File: src/rtl/cache_ctrl_if.sv
// Signal bundle between the cache controller and its CPU, cache-way and memory neighbours.
// The slave modport is the controller's view; the master modport is the surrounding system.
interface cache_ctrl_if #(
    parameter int CNT_W = 32
);
    logic [31:0]      cpu_addr;
    logic             cpu_re;
    logic             cpu_we;
    logic             cpu_ready;

    logic [31:0]      way_addr;
    logic             way_re;
    logic             way_we;
    logic             way_done;
    logic             way_blk_write;
    logic [255:0]     way_blk_in;
    logic             way_hit;
    logic             way_dirty;
    logic [31:0]      way_orig_addr;
    logic [255:0]     way_blk_out;

    logic             mem_req;
    logic             mem_we;
    logic [31:0]      mem_addr;
    logic [255:0]     mem_wdata;
    logic             mem_ack;
    logic [255:0]     mem_rdata;

    logic [CNT_W-1:0] hit_cnt;
    logic [CNT_W-1:0] miss_cnt;

    modport slave (
        input  cpu_addr, cpu_re, cpu_we,
        output cpu_ready,
        output way_addr, way_re, way_we, way_done, way_blk_write, way_blk_in,
        input  way_hit, way_dirty, way_orig_addr, way_blk_out,
        output mem_req, mem_we, mem_addr, mem_wdata,
        input  mem_ack, mem_rdata,
        output hit_cnt, miss_cnt
    );

    modport master (
        output cpu_addr, cpu_re, cpu_we,
        input  cpu_ready,
        input  way_addr, way_re, way_we, way_done, way_blk_write, way_blk_in,
        output way_hit, way_dirty, way_orig_addr, way_blk_out,
        input  mem_req, mem_we, mem_addr, mem_wdata,
        output mem_ack, mem_rdata,
        input  hit_cnt, miss_cnt
    );
endinterface

File: src/rtl/cache_ctrl.sv
// Blocking write-back, write-allocate controller for one cache way with 32-byte lines.
// Latency: hits complete in the request cycle; misses cost the memory waits plus 2 cycles.
// Backpressure: CPU holds its request until cpu_ready; mem_req and its payload hold until mem_ack.
module cache_ctrl #(
    parameter int CNT_W = 32
) (
    input logic         clk,
    input logic         rst,
    cache_ctrl_if.slave bus
);
    typedef enum logic [1:0] {IDLE, WB, REFILL, INSTALL} state_t;

    state_t           state;
    logic [26:0]      miss_addr;
    logic [255:0]     refill_buf;
    logic             retry;
    logic             mem_req_q;
    logic             mem_we_q;
    logic [31:0]      mem_addr_q;
    logic [255:0]     mem_wdata_q;
    logic             blk_write_q;
    logic [CNT_W-1:0] hit_cnt_q;
    logic [CNT_W-1:0] miss_cnt_q;

    logic cpu_req;
    logic in_idle;
    logic hit_now;
    logic miss_now;

    assign cpu_req  = bus.cpu_re | bus.cpu_we;
    assign in_idle  = (state == IDLE);
    assign hit_now  = in_idle & cpu_req & bus.way_hit;
    assign miss_now = in_idle & cpu_req & ~bus.way_hit;

    // A simultaneous read and write is a write, so way_re is suppressed when cpu_we is set.
    assign bus.cpu_ready     = hit_now;
    assign bus.way_done      = hit_now;
    assign bus.way_we        = in_idle & bus.cpu_we;
    assign bus.way_re        = in_idle & bus.cpu_re & ~bus.cpu_we;
    assign bus.way_addr      = in_idle ? bus.cpu_addr : {miss_addr, 5'd0};
    assign bus.way_blk_write = blk_write_q;
    assign bus.way_blk_in    = refill_buf;

    assign bus.mem_req   = mem_req_q;
    assign bus.mem_we    = mem_we_q;
    assign bus.mem_addr  = mem_addr_q;
    assign bus.mem_wdata = mem_wdata_q;

    assign bus.hit_cnt  = hit_cnt_q;
    assign bus.miss_cnt = miss_cnt_q;

    always_ff @(posedge clk or posedge rst) begin
        if (rst) begin
            state       <= IDLE;
            miss_addr   <= '0;
            refill_buf  <= '0;
            retry       <= 1'b0;
            mem_req_q   <= 1'b0;
            mem_we_q    <= 1'b0;
            mem_addr_q  <= '0;
            mem_wdata_q <= '0;
            blk_write_q <= 1'b0;
            hit_cnt_q   <= '0;
            miss_cnt_q  <= '0;
        end else begin
            blk_write_q <= 1'b0;
            case (state)
                IDLE: begin
                    // The hit that follows an install is the original request finishing, not a new hit.
                    retry <= 1'b0;
                    if (hit_now && !retry && (hit_cnt_q != '1)) begin
                        hit_cnt_q <= hit_cnt_q + CNT_W'(1);
                    end
                    if (miss_now) begin
                        miss_addr <= bus.cpu_addr[31:5];
                        mem_req_q <= 1'b1;
                        if (miss_cnt_q != '1) begin
                            miss_cnt_q <= miss_cnt_q + CNT_W'(1);
                        end
                        if (bus.way_dirty) begin
                            mem_we_q    <= 1'b1;
                            mem_addr_q  <= bus.way_orig_addr & 32'hFFFF_FFE0;
                            mem_wdata_q <= bus.way_blk_out;
                            state       <= WB;
                        end else begin
                            mem_we_q   <= 1'b0;
                            mem_addr_q <= {bus.cpu_addr[31:5], 5'd0};
                            state      <= REFILL;
                        end
                    end
                end
                WB: begin
                    if (bus.mem_ack) begin
                        mem_we_q   <= 1'b0;
                        mem_addr_q <= {miss_addr, 5'd0};
                        state      <= REFILL;
                    end
                end
                REFILL: begin
                    if (bus.mem_ack) begin
                        mem_req_q   <= 1'b0;
                        refill_buf  <= bus.mem_rdata;
                        blk_write_q <= 1'b1;
                        state       <= INSTALL;
                    end
                end
                INSTALL: begin
                    retry <= 1'b1;
                    state <= IDLE;
                end
                default: begin
                    state <= IDLE;
                end
            endcase
        end
    end
endmodule

File: src/flat_wrapper.sv
// flat-port wrapper written by rule: the top's interface ports become plain ports
module cache_ctrl_flat 
#(
    parameter int CNT_W = 32
)
  (clk, rst, bus_cpu_addr, bus_cpu_re, bus_cpu_we, bus_cpu_ready, bus_way_addr, bus_way_re, bus_way_we, bus_way_done, bus_way_blk_write, bus_way_blk_in, bus_way_hit, bus_way_dirty, bus_way_orig_addr, bus_way_blk_out, bus_mem_req, bus_mem_we, bus_mem_addr, bus_mem_wdata, bus_mem_ack, bus_mem_rdata, bus_hit_cnt, bus_miss_cnt);
  cache_ctrl_if #(.CNT_W(CNT_W)) bus_i ();
  input logic clk;
  input logic rst;
  input wire logic [$bits(bus_i.cpu_addr)-1:0] bus_cpu_addr;
  input wire logic [$bits(bus_i.cpu_re)-1:0] bus_cpu_re;
  input wire logic [$bits(bus_i.cpu_we)-1:0] bus_cpu_we;
  output wire logic [$bits(bus_i.cpu_ready)-1:0] bus_cpu_ready;
  output wire logic [$bits(bus_i.way_addr)-1:0] bus_way_addr;
  output wire logic [$bits(bus_i.way_re)-1:0] bus_way_re;
  output wire logic [$bits(bus_i.way_we)-1:0] bus_way_we;
  output wire logic [$bits(bus_i.way_done)-1:0] bus_way_done;
  output wire logic [$bits(bus_i.way_blk_write)-1:0] bus_way_blk_write;
  output wire logic [$bits(bus_i.way_blk_in)-1:0] bus_way_blk_in;
  input wire logic [$bits(bus_i.way_hit)-1:0] bus_way_hit;
  input wire logic [$bits(bus_i.way_dirty)-1:0] bus_way_dirty;
  input wire logic [$bits(bus_i.way_orig_addr)-1:0] bus_way_orig_addr;
  input wire logic [$bits(bus_i.way_blk_out)-1:0] bus_way_blk_out;
  output wire logic [$bits(bus_i.mem_req)-1:0] bus_mem_req;
  output wire logic [$bits(bus_i.mem_we)-1:0] bus_mem_we;
  output wire logic [$bits(bus_i.mem_addr)-1:0] bus_mem_addr;
  output wire logic [$bits(bus_i.mem_wdata)-1:0] bus_mem_wdata;
  input wire logic [$bits(bus_i.mem_ack)-1:0] bus_mem_ack;
  input wire logic [$bits(bus_i.mem_rdata)-1:0] bus_mem_rdata;
  output wire logic [$bits(bus_i.hit_cnt)-1:0] bus_hit_cnt;
  output wire logic [$bits(bus_i.miss_cnt)-1:0] bus_miss_cnt;
  assign bus_i.cpu_addr = bus_cpu_addr;
  assign bus_i.cpu_re = bus_cpu_re;
  assign bus_i.cpu_we = bus_cpu_we;
  assign bus_cpu_ready = bus_i.cpu_ready;
  assign bus_way_addr = bus_i.way_addr;
  assign bus_way_re = bus_i.way_re;
  assign bus_way_we = bus_i.way_we;
  assign bus_way_done = bus_i.way_done;
  assign bus_way_blk_write = bus_i.way_blk_write;
  assign bus_way_blk_in = bus_i.way_blk_in;
  assign bus_i.way_hit = bus_way_hit;
  assign bus_i.way_dirty = bus_way_dirty;
  assign bus_i.way_orig_addr = bus_way_orig_addr;
  assign bus_i.way_blk_out = bus_way_blk_out;
  assign bus_mem_req = bus_i.mem_req;
  assign bus_mem_we = bus_i.mem_we;
  assign bus_mem_addr = bus_i.mem_addr;
  assign bus_mem_wdata = bus_i.mem_wdata;
  assign bus_i.mem_ack = bus_mem_ack;
  assign bus_i.mem_rdata = bus_mem_rdata;
  assign bus_hit_cnt = bus_i.hit_cnt;
  assign bus_miss_cnt = bus_i.miss_cnt;
  cache_ctrl #(.CNT_W(CNT_W)) u_core (.clk(clk), .rst(rst), .bus(bus_i));
endmodule
File: config.mk
export PLATFORM = asap7
export DESIGN_NAME = cache_ctrl_flat
export DESIGN_NICKNAME = d
export VERILOG_FILES = /design/src/rtl/cache_ctrl_if.sv /design/src/rtl/cache_ctrl.sv /design/src/flat_wrapper.sv
export SDC_FILE = /design/constraint.sdc
export NUM_CORES = 1
export LEC_CHECK = 0
export ABC_CLOCK_PERIOD_IN_PS = 2910
export BUFFER_PORTS_ARGS = -buffer_cell BUFx2_ASAP7_75t_R
export CORE_AREA = 1 1 41.2 41.4
export CORNER = TC
export CTS_BUF_LIST = BUFx16f_ASAP7_75t_R
export CTS_CLUSTER_SIZE = 40
export DETAILED_ROUTE_END_ITERATION = 7
export DIE_AREA = 0 0 42.2 42.4
export PLACE_DENSITY = 0.51
export SETUP_SLACK_MARGIN = 20.0
export SLEW_MARGIN = 40
export SYNTH_ARGS = -nofsm -noshare
export SYNTH_HDL_FRONTEND = slang
export SYNTH_SLANG_ARGS = --single-unit
File: constraint.sdc
# times in ps, capacitances in fF
create_clock -name clk -period 2910 [get_ports clk]
set_input_delay 582 -clock clk [delete_from_list [all_inputs] [get_ports clk]]
set_output_delay 582 -clock clk [all_outputs]
set_load 1 [all_outputs]
==> impl_metrics.yaml, run 1 <==
drt:
  viasPerCell: 6.36
  drcViolationCount: 0
  final_antenna_net_count: 0
  dr.max_layer_used: "M7"
  wl_m3_um: 5900
  vias: 32600
  firstDrtPassIters: 5
  wl_m4_um: 2240
  wirelength_um: 14800
  drtIter0Drc: 488
  avgRoutedWirePerCell_um: 2.89
  m2_length_um: 4930
finish:
  multi_input_area_um2: 146
  fillers: 8021
  ff_latch_area_um2: 241
  area_growth_pct: 34.5
  drive_above_1_share_pct: 53.5
  final_common_cell: "BUFx2"
  n_antenna_cell: 0
  finalNetCount: 5302
  layout_common_cells: "BUFx2 (1219), DFFASRHQNx1 (636), TIEHIx1 (636)"
clock_tree:
  cts_htree_levels: 2
  clk_latency_ps: 87
  cts_sinks: 636
  cts_setup_buffers: 0
  cts_root_buffer: "BUFx16f"
  cts-buffers-inserted: 40
  clock_path_buffers: 3
  cts_tree: "built"
  path_clk_slew_ps: 16
  hold_buffers: 0
  cts_resized: 0
synthesis:
  synth-seq-cells: 636
  syn_area_um2: 425
  synthCells: 2911
  yosys_warnings: 1
  synthArstFlopShare_pct: 100
  synth_cell_types: 27
  yosysSeqAreaShare_pct: 56.8
  syn_area_per_cell_um2: 0.146
  synth_flop_cell: "DFFASRHQNx1"
pwr:
  irDropWorstVdd_v: 0.000626
  p_leak_nw: 428
  p_total_mw: 1.31
  pwr_density_cell_mw_per_mm2: 2290
global_routing:
  grt-ovfl-total: 0
  grt_pass1_wl_um: 20600
  grt_pass1_vias: 29600
  grt_max_degree: 143
  grtUsageTotal_pct: 9.60
worst_setup_path:
  start_kind: "input pin"
  criticalPathCategory: "in2out"
  max_stage_delay_ps: 43
  required_ps: 2328
  rr_endpoint: "u_core.bus.mem_wdata[179]"
  crit_path_end_kind: "primary output"
  path_max_fanout: 6
  cp_slowest_cell: "OA211x2"
  worst_path_most_repeated_cell: "BUFx2"
  path_cells: "BUFx2 -> OA211x2 -> AND2x2 -> BUFx2"
  worst_ep_arrival_time_ps: 694
  rr_worst_depth: 9
  timing.rr.start: "u_core.state[1]"
  rrSetupSlack_ps: 2338
sta:
  hold_viol: 0
  rsz0062_at_grt: "no"
  worst_slew_pin_slew_ps: 179
  fin_crit_ps: 1276
  final_max_slew_viol_count: 0
  hold_slack_ps: 58.0
  skew_ps: 10.0
  fin_crit_sh_pct: 43.8
  finalSetupTns_ps: 0
  fmax_ghz: 0.784
  slew_headroom_pct: 44.2
  finalSetupViolCount: 0
floorplan:
  die_y_um: 42.4
  die_w_um: 42.2
  dieArea_mm2: 0.00179
  coreArea_mm2: 0.00161
  start_util_pct: 26.3
  io_pins: 1230
  num_rows: 149
placement:
  dp_hpwl_um: 11700
  gp_congestion: 0.608
  io_buffers: 1219
min_path:
  whs_endpoint: "u_core.bus.mem_we"
  worstHoldStart: "u_core.bus.mem_we"
  hp-class: "reg2reg"
  whs_path_depth: 1
outcome:
  status: "finished, final reports clean"
flow_run:
  cap_violations: 0
[worst max-delay path by stage]
| stage | startpoint | to | slack (ps) |
|---|---|---|---|
| 6_report | bus_cpu_we | bus_way_done | 1634 |
| 3_5_place_dp | bus_cpu_we | bus_cpu_ready | 1633 |
| 2_1_floorplan | rst | u_core.bus.hit_cnt[0] | 547 |
| 5_1_grt | bus_cpu_we | bus_cpu_ready | 1630 |
| 4_1_cts | bus_cpu_we | bus_cpu_ready | 1634 |
| 3_3_place_gp | bus_cpu_we | bus_cpu_ready | 1634 |
[cells by family (layout without fill, tap and decap cells)]
logic type | Yosys count | in the layout | share of synthesized area, %
AOI/OAI and AO/OA | 662 | 662 | 15.7
adders and majority gates | 1 | 1 | 0.0309
and+or+nand+nor | 786 | 786 | 16.4
xor gates and xnor gates | 56 | 56 | 2.12
other | 2 | 641 | 0.0206
buffers and inverters | 768 | 1968 | 8.96
DFF | 636 | 636 | 56.8
[power by group]
part           internal [mW]  total [mW]  switching [mW]  leakage (nW)
Combinational          0.349       0.626           0.277           287
Clock                  0.101       0.201           0.100          23.2
Sequential             0.438       0.484          0.0463           117
Total                  0.887        1.31           0.424           428
[registers in the layout (all words and copies together) (netlist names), 2 cells and up]
| signal | count |
|---|---|
| u_core.state | 2 |
| u_core.bus.mem_addr | 27 |
| u_core.bus.hit_cnt | 32 |
| u_core.bus.mem_wdata | 256 |
| u_core.miss_addr | 27 |
| u_core.bus.miss_cnt | 32 |
| u_core.bus.way_blk_in | 256 |
[synth_stat cells (2+ instances only)]
cell / number / share of area [%]
NAND2x1: 60 / 1.2
DFFASRHQNx1: 636 / 57
OA21x2: 569 / 14
OR4x1: 28 / 0.67
OR4x2: 4 / 0.11
XNOR2x2: 54 / 2.0
NOR2x1: 69 / 1.4
AND3x1: 12 / 0.25
OR5x1: 14 / 0.38
BUFx2: 152 / 2.6
OAI21x1: 7 / 0.19
OR2x2: 526 / 11
AND4x1: 3 / 0.072
XNOR2x1: 2 / 0.082
OR3x1: 29 / 0.60
INVx1: 615 / 6.3
AO21x1: 84 / 1.7
AND2x2: 38 / 0.78
[stage by stage]
stage,setup slack (ps),util (%),cell area [um^2],cells
global route,1630,35.4,571,5123
floorplan,547,-,453,3550
CTS,1634,35.1,566,5107
finish,1634,35.4,571,5123
global placement,1634,33.7,544,5016
detailed placement,1633,34.1,550,5034
[worst max-delay path: cells and delay by family]
kind	cells	cell delay, ps
AO/OA/AOI/OAI	1	43
buffers and inverters	2	40
AND/OR/NAND/NOR	1	28
[routing by layer]
layer	up-vias	GRT usage, %
M1	11800	-
M2	17700	18.9
M3	2264	16.1
M4	873	6.99
M5	6	6.31
M6	2	0
M7	-	0
[cell type report]
type | instances | area share [%]
clock buffer | 41 | 2.30
clock inverter | 32 | 0.418
inverter | 615 | 4.73
multi-input combinational | 1505 | 25.5
sequential | 636 | 42.2
tap | 373 | 1.90
tie | 641 | 4.91
timing repair buffer | 1280 | 18.1
(Power assumes the default switching activity.)
==> run 2: changes to the inputs <==
--- a/config.mk
+++ b/config.mk
@@ -5,7 +5,7 @@
 export SDC_FILE = /design/constraint.sdc
 export NUM_CORES = 1
 export LEC_CHECK = 0
-export ABC_CLOCK_PERIOD_IN_PS = 2910
+export ABC_CLOCK_PERIOD_IN_PS = 1110
 export BUFFER_PORTS_ARGS = -buffer_cell BUFx2_ASAP7_75t_R
 export CORE_AREA = 1 1 41.2 41.4
 export CORNER = TC
@@ -13,7 +13,7 @@
 export CTS_CLUSTER_SIZE = 40
 export DETAILED_ROUTE_END_ITERATION = 7
 export DIE_AREA = 0 0 42.2 42.4
-export PLACE_DENSITY = 0.51
+export PLACE_DENSITY = 0.53
 export SETUP_SLACK_MARGIN = 20.0
 export SLEW_MARGIN = 40
 export SYNTH_ARGS = -nofsm -noshare
==> constraint.sdc (replaced) <==
# times in ps, capacitances in fF
create_clock -name clk -period 1110 [get_ports clk]
set_input_delay 222 -clock clk [delete_from_list [all_inputs] [get_ports clk]]
set_output_delay 222 -clock clk [all_outputs]
set_load 1 [all_outputs]
==> impl_metrics.yaml, run 2 (synthesis gave the netlist of run 1 again) <==
min_path:
  hp-class: "reg2reg"
  worstHoldStart: "u_core.bus.mem_we"
sta:
  hold_viol: 0
  rsz0062_at_grt: "no"
  skew_ps: 9.68
  fmax_ghz: 1.59
  worst_slew_pin_slew_ps: 252
  fin_crit_sh_pct: 56.6
  finalSetupViolCount: 0
  fin_crit_ps: 628
  slew_headroom_pct: 21.4
  finalSetupTns_ps: 0
  final_max_slew_viol_count: 0
worst_setup_path:
  required_ps: 888
  rrSetupSlack_ps: 551
  criticalPathCategory: "reg2out"
  crit_path_end_kind: "primary output"
  path_max_fanout: 26
  start_kind: "flop"
  worst_path_most_repeated_cell: "NAND2x1"
  crit_path_start: "u_core.state[1]"
  timing.rr.start: "u_core.state[0]"
  path_cells: "NAND2x1 -> BUFx3 -> BUFx12f -> BUFx16f -> NAND2x1 -> OA21x2 -> BUFx2"
  rr_endpoint: "u_core.bus.way_blk_in[133]"
  rr_worst_depth: 7
  worst_ep_arrival_time_ps: 406
  crit_path_end: "bus_way_addr[24]"
  cp_slowest_cell: "DFFASRHQNx1"
  max_stage_delay_ps: 118
placement:
  gp_congestion: 0.609
  placed_cells: 5029
  io_buffers: 1219
  dp_hpwl_um: 11600
outcome:
  status: "finished, final reports clean"
clock_tree:
  cts-buffers-inserted: 40
  cts_setup_buffers: 0
  cts_htree_levels: 2
  cts_root_buffer: "BUFx16f"
  cts_tree: "built"
  path_clk_slew_ps: 16
  clk_latency_ps: 85
  cts_resized: 0
  cts_sinks: 636
  clock_path_buffers: 3
  hold_buffers: 0
pwr:
  pwr_density_cell_mw_per_mm2: 6020
  p_leak_nw: 423
  irDropWorstVdd_v: 0.00157
global_routing:
  grt_pass1_wl_um: 20500
  grt-ovfl-total: 0
  grtUsageTotal_pct: 9.49
  grt_pass1_vias: 29700
  grt_max_degree: 114
finish:
  final_cells: 5116
  finalNetCount: 5294
  area_growth_pct: 34.2
  layout_common_cells: "BUFx2 (1219), DFFASRHQNx1 (636), TIEHIx1 (636)"
  final_common_cell: "BUFx2"
  n_antenna_cell: 0
  drive_above_1_share_pct: 53.4
drt:
  viasPerCell: 6.34
  m2_length_um: 4880
  final_antenna_net_count: 0
  wl_m4_um: 2190
  drtIter0Drc: 614
  drcViolationCount: 0
  wirelength_um: 14700
  wl_m3_um: 5720
  avgRoutedWirePerCell_um: 2.86
  vias: 32400
  firstDrtPassIters: 4
floorplan:
  start_util_pct: 26.3
  io_pins: 1230
  die_y_um: 42.4
  dieArea_mm2: 0.00179
  num_rows: 149
  die_w_um: 42.2
  coreArea_mm2: 0.00161
flow_run:
  cap_violations: 0
run 2: cell count changes in the layout (fill, tap and decap cells not counted), sizes merged:
cell | before | now
BUF | 1321 | 1313
CKINVDC | 1 | 2
run 2: worst min path at each step:
stage,slack [ps],depth (start not counted),endpoint
finish,57,1,u_core.bus.mem_we
global placement,57,1,u_core.bus.mem_we
floorplan,55,1,u_core.bus.mem_we
detailed placement,58,1,u_core.bus.mem_we
global route,59,1,u_core.bus.mem_we
CTS,58,1,u_core.bus.mem_we
run 2: power breakdown:
group	internal (mW)	switching, mW
registers	1.15	0.122
clock network	0.266	0.267
logic	0.910	0.719
total	2.32	1.11
run 2: layout make-up:
cell class / count / area [um^2]
well taps: 373 / 10.9
inverters: 615 / 27.1
clock buffers: 41 / 13.2
multi-input cells: 1505 / 146
tie cells: 641 / 28.0
fillers: 8043 / 1040
flip-flops and latches: 636 / 241
clock inverters: 33 / 2.90
repair buffers: 1272 / 101
run 2: routing by layer:
| metal | up-vias | part of all wire [%] | track usage (%) |
|---|---|---|---|
| M1 | 11800 | - | - |
| M2 | 17600 | 33 | 18.5 |
| M3 | 2192 | 39 | 15.8 |
| M4 | 870 | 15 | 6.71 |
| M5 | 4 | 13 | 6.83 |
| M6 | 2 | 0 | 0 |
| M7 | - | 0.0068 | 0 |
run 2: through the flow:
step / hold WS, ps / instance area, um^2 / setup WS, ps / util (%) / power (mW)
after floorplan: 55.1 / 453 / 303 / - / 2.34
after CTS: 57.7 / 565 / 460 / 35.0 / 3.46
final: 56.7 / 570 / 482 / 35.3 / 3.43
after global placement: 57.1 / 544 / 499 / 33.7 / 2.90
after detailed placement: 58.1 / 549 / 509 / 34.0 / 2.92
after global routing: 58.6 / 570 / 464 / 35.3 / 3.57
run 2: worst max-delay path, delay by kind of cell (launching register included):
kind	cells	cell delay, ps
AOI/OAI and AO/OA	1	20
and+or+nand+nor	2	49
DFF	1	118
buffers and inverters	4	117
==> run 3: changes to the inputs <==
--- a/config.mk
+++ b/config.mk
@@ -5,7 +5,7 @@
 export SDC_FILE = /design/constraint.sdc
 export NUM_CORES = 1
 export LEC_CHECK = 0
-export ABC_CLOCK_PERIOD_IN_PS = 1110
+export ABC_CLOCK_PERIOD_IN_PS = 515
 export BUFFER_PORTS_ARGS = -buffer_cell BUFx2_ASAP7_75t_R
 export CORE_AREA = 1 1 41.2 41.4
 export CORNER = TC
==> constraint.sdc (replaced) <==
# times in ps, capacitances in fF
create_clock -name clk -period 515 [get_ports clk]
set_input_delay 103 -clock clk [delete_from_list [all_inputs] [get_ports clk]]
set_output_delay 103 -clock clk [all_outputs]
set_load 1 [all_outputs]
==> impl_metrics.yaml, run 3 (synthesis gave the netlist of run 1 again) <==
outcome:
  status: "finished, final reports clean"
drt:
  final_antenna_net_count: 0
  firstDrtPassIters: 5
  avgRoutedWirePerCell_um: 2.85
  vias: 32500
  wirelength_um: 14600
  drcViolationCount: 0
  viasPerCell: 6.36
  drtIter0Drc: 608
sta:
  fin_crit_ps: 461
  final_max_slew_viol_count: 0
  finalSetupTns_ps: 0
  worst_slew_pin_slew_ps: 222
  skew_ps: 11.4
  worst_slack_ps: 54.1
  hold_slack_ps: 38.2
  hold_viol: 0
  rsz0062_at_grt: "no"
  slew_headroom_pct: 30.6
  finalSetupViolCount: 0
  fin_crit_sh_pct: 89.5
  fmax_ghz: 2.17
worst_setup_path:
  crit_path_end_kind: "primary output"
  worst_ep_arrival_time_ps: 358
  path_max_fanout: 34
  criticalPathCategory: "reg2out"
  start_kind: "flop"
  rr_worst_depth: 7
  required_ps: 412
clock_tree:
  clock_path_buffers: 3
  cts_resized: 0
  cts_root_buffer: "BUFx16f"
  cts-buffers-inserted: 40
  clk_latency_ps: 89
  cts_sinks: 636
  hold_buffers: 0
  cts_setup_buffers: 0
  path_clk_slew_ps: 17
  cts_tree: "built"
  cts_htree_levels: 2
placement:
  placed_cells: 5038
  dp_hpwl_um: 11600
  io_buffers: 1219
  gp_congestion: 0.611
  place_ws_ps: 96.5
floorplan:
  num_rows: 149
  die_w_um: 42.2
  die_y_um: 42.4
  io_pins: 1230
  dieArea_mm2: 0.00179
  coreArea_mm2: 0.00161
  start_util_pct: 26.3
min_path:
  hp-class: "in2reg"
  whs_path_depth: 2
finish:
  layout_common_cells: "BUFx2 (1219), DFFASRHQNx1 (636), TIEHIx1 (636)"
  finalNetCount: 5296
  fillers: 7950
  final_cells: 5115
  drive_above_1_share_pct: 53.5
  area_growth_pct: 33.1
  n_antenna_cell: 0
  final_common_cell: "BUFx2"
pwr:
  irDropWorstVdd_v: 0.00339
  pwr_density_cell_mw_per_mm2: 13000
  p_leak_nw: 412
global_routing:
  grt_pass1_vias: 29600
  grtUsageTotal_pct: 9.43
  grt_pass1_wl_um: 20300
  grt_max_degree: 134
  grt-ovfl-total: 0
flow_run:
  cap_violations: 0
[run 3: critical path, cell delays in order (launching register included)]
cell         delay (ps)
DFFASRHQNx1          74
BUFx3                41
NAND2x1              20
BUFx3                55
NAND2x1              18
OA21x2               23
BUFx2                21
[run 3: final timing paths]
check / slack [ps] / to / startpoint
setup / recovery: 54 / bus_way_addr[23] / u_core.state[0]
hold / removal: 38 / u_core.miss_addr[21] / bus_cpu_addr[26]
setup reg to reg: 76 / u_core.bus.way_blk_in[125] / u_core.state[1]
hold reg to reg: 57 / u_core.bus.mem_we / u_core.bus.mem_we
max in group asynchronous: 269 / u_core.bus.way_blk_in[30] / rst
min in group asynchronous: 39 / u_core.bus.miss_cnt[0] / rst
[run 3: layout make-up]
type / instances / area (um^2) / area share (%)
multi-input combinational: 1505 / 146 / 25.7
tie: 641 / 28.0 / 4.96
sequential: 636 / 241 / 42.7
timing repair buffer: 1274 / 96.7 / 17.1
tap: 373 / 10.9 / 1.92
clock buffer: 41 / 13.2 / 2.33
clock inverter: 30 / 2.51 / 0.444
inverter: 615 / 27.3 / 4.83
[run 3: layer usage]
metal / vias to the layer above / global-route usage (%) / wire [um]
M7: - / 0 / 0
M6: 0 / 0 / 0
M5: 2 / 7.18 / 1960
M4: 903 / 6.89 / 2230
M3: 2245 / 15.1 / 5570
M2: 17600 / 18.5 / 4840
M1: 11800 / - / -
[run 3: power breakdown]
| group | switching, mW | internal [mW] | total (mW) |
|---|---|---|---|
| sequential | 0.252 | 2.47 | 2.72 |
| combinational | 1.56 | 1.93 | 3.50 |
| clock | 0.561 | 0.568 | 1.13 |
| total | 2.38 | 4.97 | 7.35 |
[run 3: stage by stage]
step	cell area [um^2]	util (%)	total power [mW]
final	565	35.0	7.35
after global placement	548	33.9	6.28
after global routing	565	35.0	7.66
after CTS	563	34.9	7.42
after floorplan	453	-	5.04
after detailed placement	548	33.9	6.28
